$ cat src/rtl/tri_st_add_seq.sv
// Two-thread multi-cycle adder: one CW-bit lookahead slice walks a WIDTH-bit add/sub LSB chunk first.
// Define TRI_ST_ADD_SEQ_B2B_EN to let a new request issue from DONE in the same cycle the result is taken.
module tri_st_add_seq #(
  parameter int WIDTH = 64,
  parameter int CW    = 16
) (
  input  logic             clk,
  input  logic             rst,
  input  logic [1:0]       req_val,
  output logic [1:0]       req_rdy,
  input  logic [0:WIDTH-1] req0_a,
  input  logic [0:WIDTH-1] req0_b,
  input  logic             req0_sub,
  input  logic [0:WIDTH-1] req1_a,
  input  logic [0:WIDTH-1] req1_b,
  input  logic             req1_sub,
  output logic             rsp_val,
  input  logic             rsp_rdy,
  output logic             rsp_tid,
  output logic [0:WIDTH-1] rsp_sum,
  output logic             rsp_cout,
  output logic             rsp_ovf,
  output logic             busy
);

  localparam int N     = WIDTH / CW;
  localparam int NG    = CW / 8;
  localparam int CNT_W = (N > 1) ? $clog2(N) : 1;
  localparam logic [CNT_W-1:0] LAST_K = CNT_W'(N - 1);

  typedef enum logic [1:0] {IDLE, BUSY, DONE} state_t;

  typedef struct packed {
    logic [7:0] sum;
    logic       gen;
    logic       xmit;
  } grp_t;

  state_t           state_q, state_d;
  logic [WIDTH-1:0] a_q, a_d;
  logic [WIDTH-1:0] b_q, b_d;
  logic [WIDTH-1:0] sum_q, sum_d;
  logic             carry_q, carry_d;
  logic             ovf_q, ovf_d;
  logic             tid_q, tid_d;
  logic             last_q, last_d;
  logic [CNT_W-1:0] cnt_q, cnt_d;

  logic [1:0]       grant;
  logic             hs;
  logic             hs_tid;
  logic [WIDTH-1:0] sel_a, sel_b;
  logic             sel_sub;
  logic [CW-1:0]    ch_a, ch_b, ch_sum;
  logic [NG:0]      gc;
  logic             ch_cmsb;
  grp_t             grp_res;

  // 8-bit cell: ripple sum plus the group generate/transmit terms used for lookahead between cells
  function automatic grp_t grp8(input logic [7:0] x, input logic [7:0] y, input logic cin);
    grp_t       r;
    logic [7:0] gen, xmit, c;
    gen  = x & y;
    xmit = x ^ y;
    c    = '0;
    c[0] = cin;
    for (int i = 0; i < 7; i++) c[i+1] = gen[i] | (xmit[i] & c[i]);
    r.sum = xmit ^ c;
    r.gen = gen[0];
    for (int i = 1; i < 8; i++) r.gen = gen[i] | (xmit[i] & r.gen);
    r.xmit = &xmit;
    return r;
  endfunction

  always_comb begin
    grant = req_val;
    if (req_val == 2'b11) grant = last_q ? 2'b01 : 2'b10;
  end

  always_comb begin
    req_rdy = 2'b00;
    if (!rst) begin
      if (state_q == IDLE) req_rdy = grant;
`ifdef TRI_ST_ADD_SEQ_B2B_EN
      else if (state_q == DONE && rsp_rdy) req_rdy = grant;
`else
      else req_rdy = 2'b00;
`endif
    end
  end

  assign hs      = |(req_val & req_rdy);
  assign hs_tid  = req_rdy[1];
  assign sel_a   = hs_tid ? req1_a : req0_a;
  assign sel_b   = hs_tid ? req1_b : req0_b;
  assign sel_sub = hs_tid ? req1_sub : req0_sub;

  always_comb begin
    ch_a = '0;
    ch_b = '0;
    for (int k = 0; k < N; k++) begin
      if (cnt_q == CNT_W'(k)) begin
        ch_a = a_q[k*CW +: CW];
        ch_b = b_q[k*CW +: CW];
      end
    end
  end

  always_comb begin
    grp_res = '0;
    ch_sum  = '0;
    gc      = '0;
    gc[0]   = carry_q;
    for (int j = 0; j < NG; j++) begin
      grp_res = grp8(ch_a[j*8 +: 8], ch_b[j*8 +: 8], gc[j]);
      ch_sum[j*8 +: 8] = grp_res.sum;
      gc[j+1] = grp_res.gen | (grp_res.xmit & gc[j]);
    end
  end

  // Carry into the top bit falls out of sum ^ a ^ b, so no extra chain is needed for overflow
  assign ch_cmsb = ch_sum[CW-1] ^ ch_a[CW-1] ^ ch_b[CW-1];

  always_comb begin
    state_d = state_q;
    a_d     = a_q;
    b_d     = b_q;
    sum_d   = sum_q;
    carry_d = carry_q;
    ovf_d   = ovf_q;
    tid_d   = tid_q;
    last_d  = last_q;
    cnt_d   = cnt_q;
    case (state_q)
      IDLE: state_d = IDLE;
      BUSY: begin
        for (int k = 0; k < N; k++) begin
          if (cnt_q == CNT_W'(k)) sum_d[k*CW +: CW] = ch_sum;
        end
        carry_d = gc[NG];
        cnt_d   = cnt_q + CNT_W'(1);
        if (cnt_q == LAST_K) begin
          ovf_d   = ch_cmsb ^ gc[NG];
          state_d = DONE;
        end
      end
      DONE: begin
        if (rsp_rdy) state_d = IDLE;
      end
      default: state_d = IDLE;
    endcase
    // Subtract is a + ~b + 1: the +1 rides in as the first chunk's carry
    if (hs) begin
      a_d     = sel_a;
      b_d     = sel_sub ? ~sel_b : sel_b;
      carry_d = sel_sub;
      cnt_d   = '0;
      tid_d   = hs_tid;
      last_d  = hs_tid;
      state_d = BUSY;
    end
  end

  always_ff @(posedge clk) begin
    if (rst) begin
      state_q <= IDLE;
      a_q     <= '0;
      b_q     <= '0;
      sum_q   <= '0;
      carry_q <= 1'b0;
      ovf_q   <= 1'b0;
      tid_q   <= 1'b0;
      last_q  <= 1'b1;
      cnt_q   <= '0;
    end else begin
      state_q <= state_d;
      a_q     <= a_d;
      b_q     <= b_d;
      sum_q   <= sum_d;
      carry_q <= carry_d;
      ovf_q   <= ovf_d;
      tid_q   <= tid_d;
      last_q  <= last_d;
      cnt_q   <= cnt_d;
    end
  end

  assign rsp_val  = (state_q == DONE);
  assign busy     = (state_q != IDLE);
  assign rsp_tid  = tid_q;
  assign rsp_sum  = sum_q;
  assign rsp_cout = carry_q;
  assign rsp_ovf  = ovf_q;

endmodule

$ cat config.mk
export PLATFORM = ihp-sg13g2
export DESIGN_NAME = tri_st_add_seq
export DESIGN_NICKNAME = d
export VERILOG_FILES = /design/src/rtl/tri_st_add_seq.sv
export SDC_FILE = /design/constraint.sdc
export NUM_CORES = 1
export LEC_CHECK = 0
export ABC_AREA = 1
export BUFFER_PORTS_ARGS = -buffer_cell sg13g2_buf_2
export CORE_MARGIN = 25
export CORE_UTILIZATION = 40
export CTS_BUF_LIST = sg13g2_buf_2 sg13g2_buf_4 sg13g2_buf_8
export DETAILED_ROUTE_END_ITERATION = 7
export PLACE_DENSITY = 0.65
export REMOVE_ABC_BUFFERS = 1
export SYNTH_ARGS = -nofsm -noshare
export SYNTH_HDL_FRONTEND = slang
export SYNTH_SLANG_ARGS = --single-unit
$ cat constraint.sdc
create_clock -name clk -period 3.4 [get_ports clk]
set_input_delay 0.51 -clock clk [delete_from_list [all_inputs] [get_ports clk]]
set_output_delay 0.51 -clock clk [all_outputs]
set_load 0.02 [all_outputs]
After elaboration in Yosys (flattened, before gate mapping)
Index checks and enable logic that the tools add are counted.
- register bits: 200
- bits of input ports: 263
- word-level logic and storage cells: 131
- add/sub/neg operators: 1
- equality and inequality tests: 10
- muxes and demuxes: 22
- bitwise gates (word level): 71
- reductions and logical operators: 14
- operators by type and width (cell ; count):
    2-to-1 mux 64 bit ; 3
    2-to-1 mux 16 bit ; 8
    NOT 64 bit ; 1
    bitwise XOR 8 bit ; 4
    bitwise AND 1 bit ; 30
    OR 1 bit ; 30
    bitwise AND 8 bit ; 2
    AND reduction 8 bit ; 2
    2-to-1 mux 2 bit ; 6
    AND reduction 2 bit ; 6
    equality test 2 bit, second input constant ; 4
    equality test 2 x 1 -> 1 bit, second input constant ; 2
    logical NOT 2 bit ; 2
    2-to-1 mux 1 bit ; 4
    case mux 2 bit (2 select lines) ; 1
    nonzero test 2 bit ; 2
    != test 3 x 1 -> 1 bit, second input constant ; 1
    != test 3 bit, second input constant ; 1
    OR reduction 3 bit ; 1
    bitwise XOR 1 bit ; 3
    adder 2 x 1 -> 2 bit, second input constant ; 1
    bitwise AND 2 bit ; 1
    != test 2 x 1 -> 1 bit, second input constant ; 1
    != test 2 bit, second input constant ; 1
    OR reduction 2 bit ; 1

Longest topological paths before layout
- depth after elaboration: 39
- mapped depth: 32
- gate-level depth less buffers: 30

Least setup slack after synthesis
OpenSTA, ideal clock, no wires.
- path type: register -> register
- start point: reg cnt_q[0]
- end point: reg sum_q[47], in the netlist rsp_sum[16]
- setup time: 0.122 ns
- arrival time: 1.866 ns
- required time: 3.278 ns
- setup slack: 1.412 ns
- stages on the path, launching flop included: 29
- path buffers: 2
- path through: dfrbpq_1 buf_16 nand2_2 buf_8 nor2b_2 nor2_1 nand2_2 xnor2_1 nor2_2 nand2_1 nor2_2 nor2_2 nand2_2 nand3_1 nand2_2 nand2_2 nand2_2 nand2_2 nand2_2 nand2_2 nand2_2 nand2_2 nand2_2 nand2_2 nand2_2 nand2_2 nand3_1 nand2_2 a21oi_2
- cells in the longest elaborated chain, start to end: 36
- RTL lines (item ; RTL line ; RTL):
    start: declaration ; 47 ; logic [CNT_W-1:0] cnt_q, cnt_d;
    start signal: assignment ; 184 ; cnt_q <= cnt_d;
    logical NOT 2 bit ; 102 ; if (cnt_q == CNT_W'(k)) begin
    2-to-1 mux 16 bit (4 in a row) ; 102 ;
    bitwise XOR 8 bit / bitwise AND 8 bit (equally long branches) ; 64, 63 ;
    bitwise AND 1 bit ; 70 ; for (int i = 1; i < 8; i++) r.gen = gen[i] | (xmit[i] & r.gen);
    OR 1 bit ; 70 ;
    bitwise AND 1 bit ; 70 ;
    OR 1 bit ; 70 ;
    bitwise AND 1 bit ; 70 ;
    (+17 left out) ; -- ;
    OR 1 bit ; 67 ; for (int i = 0; i < 7; i++) c[i+1] = gen[i] | (xmit[i] & c[i]);
    bitwise AND 1 bit ; 67 ;
    OR 1 bit ; 67 ;
    bitwise AND 1 bit ; 67 ;
    OR 1 bit ; 67 ;
    bitwise AND 1 bit ; 67 ;
    OR 1 bit ; 67 ;
    bitwise XOR 8 bit ; 68 ; r.sum = xmit ^ c;
    end signal: assignment ; 179 ; sum_q <= sum_d;
    end: declaration ; 42 ; logic [WIDTH-1:0] sum_q, sum_d;
Parallel ways exist; a longest one is shown, timed or not.
A chain may end at the register's enable or synchronous reset.

Final worst setup path
- start point: reg cnt_q[0]
- end point: reg sum_q[63], in the netlist rsp_sum[0]
Same word-level chain as after synthesis.

==> qor.yml <==
run_status:
  status: "finished, violations left"
  violations: "max-fanout violations"
grt:
  track_usage_pct: 9.22
  grt_first_pass_wirelength_mm: 81.8
  grt_pass1_vias: 11700
  grt_max_degree: 17
  grt-ovfl-total: 0
  antenna_found_initial: 0
drt:
  drtIter0Drc: 589
  drt_pass1_iterations: 4
  vias: 11400
  routed_wl_mm: 55.5
  detail-route-antenna-nets: 0
  detail_route.wl_per_cell_um: 26.7
  drc_errors: 0
  viasPerCell: 5.49
clock_tree:
  holdBufCountCts: 0
  clock-root-buffer: "buf_8"
  postCtsSetupBuffers: 0
  cts_tree: "built"
  clock_latency_ps: 310
  numCtsBuffers: 49
  cts_sinks: 200
  path_clk_slew_ps: 30
  cts_resized: 0
  cts_max_level: 5
  cts_buffer_depth: 3
synthesis:
  yosys.area.top_type: "dfrbpq_1"
  synthesis.instances: 1442
  ys_types: 33
  synthDominantCellAreaShare_pct: 47.0
  synth_area_leaders: "dfrbpq_1 47%, o21ai_1 13%, a21oi_1 9.2%, buf_1 3.7%, nand2_1 3.3%"
  ys_warn_count: 1
  yosys-top-cells-count: "305 x o21ai_1, 211 x a21oi_1, 200 x dfrbpq_1"
  synth-seq-cells: 200
  synth_ff_type: "dfrbpq_1"
  postSynthAreaPerCell_um2: 14.5
  syn-cell-area_um2: 20900
  yosysSeqAreaShare_pct: 47.0
  synth.most_common_cell: "o21ai_1"
placed_design:
  place_ws_ps: 807
  placed_cell_area_um2: 25500
  placed_cells: 2026
  place_congestion: 0.569
  portBuffers: 333
  place_hpwl_mm: 46.2
timing:
  skew_ps: 8.84
  fmax_mhz: 383
  worstMarginPinSlew_ps: 649
  slew_viol_final: 0
  hold_viol_final: 0
  finalSetupTns_ps: 0
  drv_fanout: 1
  finalCritPeriodShare_pct: 76.8
  fin_ws_ps: 788
  rsz0062_at_grt: "false"
  setup_viol: 0
  slew_headroom_pct: 74.1
  period_needed_ps: 2610
floorplanning:
  num_io_pins: 334
  dieArea_um2: 77500
  n_tap_cell: 0
  rows: 60
  die_w_um: 278
  die_h_um: 278
  initial_core_util_pct: 40.4
  core_um2: 51600
critical_path:
  crit_arrival_ps: 2790
  start_kind: "register"
  crit_type: "register to register"
  end_kind: "register"
  cp_max_fo: 8
  cp_data_required_time_ps: 3580
final_layout:
  drive_gt1_share_pct: 21.4
  fin_util_pct: 51.8
  regArea_um2: 9800
  fill_cells: 3127
  post-route-cell-area_um2: 26700
  final_cells: 2083
  nets: 2340
  multi_input_area_um2: 9540
  area_growth_pct: 28.2
  diodes: 0
flow_run:
  cap_violations: 0
min_path:
  hold_class: "register to register"
power_and_ir_drop:
  peakVddDrop_mv: 5.68
  powerDensity_nw_per_um2: 248
  p_leak_nw: 1670
[final timing paths]
| check | startpoint | endpoint | slack (ps) | cells after the start |
|---|---|---|---|---|
| max | cnt_q[0] | rsp_sum[0] | 790 | 25 |
| min | a_q[53] | a_q[53] | 290 | 2 |
| max reg2reg | cnt_q[0] | rsp_sum[0] | 790 | 25 |
| min reg2reg | a_q[53] | a_q[53] | 290 | 2 |
[report_power, final]
group          switching [mW]  internal, mW
clock network           0.682          1.06
registers               0.107          3.56
logic                   0.772         0.447
[per-stage QoR]
step	hold WS, ps	power, mW
CTS	296	6.66
global placement	284	4.90
floorplan	270	4.47
detailed placement	288	4.92
finish	293	6.63
global route	313	6.93
[flip-flops by register name, summed over array words and instances, names as in the netlist]
name / cells
a_q: 64
b_q: 64
cnt_q: 2
last_q: 1
rsp_cout: 1
rsp_ovf: 1
rsp_sum: 64
rsp_tid: 1
state_q: 2
[cell families after synthesis]
kind of cell	count (synthesis)	synth area share, %
AO/OA/AOI/OAI	562	25.0
buffers and inverters	205	7.27
flip-flops	200	47.0
XOR/XNOR	32	2.23
other	1	0.0348
AND/OR/NAND/NOR	442	18.5
[final cells by class]
class                      count  area share, %
sequential                   200           36.6
multi-input combinational   1036           35.7
timing repair buffer         500           15.9
tie                          200           5.43
clock buffer                  49           4.32
inverter                      90           1.91
clock inverter                 8          0.163
[cell usage in the layout (no fill, tap or decap), types with 2 or more instances in the layout]
cell type and n:
and3_1 2, o21ai_1 305, nor2b_1 74, a21o_1 7
nand2_1 95, inv_1 95, nor2b_2 4, or2_2 2
nand2b_1 72, xor2_1 4, buf_8 49, nand3_1 74
nand2_2 34, tiehi 200, and2_1 14, nor2_1 54
a21oi_2 5, buf_1 162, nor3_1 3, a22oi_1 31
a221oi_1 3, dfrbpq_1 200, buf_2 337, a21oi_1 211
nor2_2 11, xnor2_1 28
[critical path, stage by stage, from the launching register on]
cell and delay (ps):
dfrbpq_1 200, buf_1 240, nand2_2 200, inv_2 160, buf_1 180, buf_1 240
a22oi_1 110, nand2_1 80, nand2_1 110, nand2_1 80, inv_1 60, nand2_2 40
nand2_2 60, nand2_2 40, nand2_2 60, nand2_2 40, nand2_2 60, nand2_2 40
nand2_2 60, nand2_2 40, nand2_2 60, nand2_2 50, nand2_1 60, nand2_2 40
nand2_2 90, a21oi_2 70
[layer usage]
layer   up-vias  wire [um]  GRT usage, %
Metal1     6112          -             -
Metal3      198      26200          15.6
Metal2     5128      28200          21.8
Metal5        -         17             0
Metal4        2       1190             0
No activity file was read; power rests on OpenSTA's default activity.
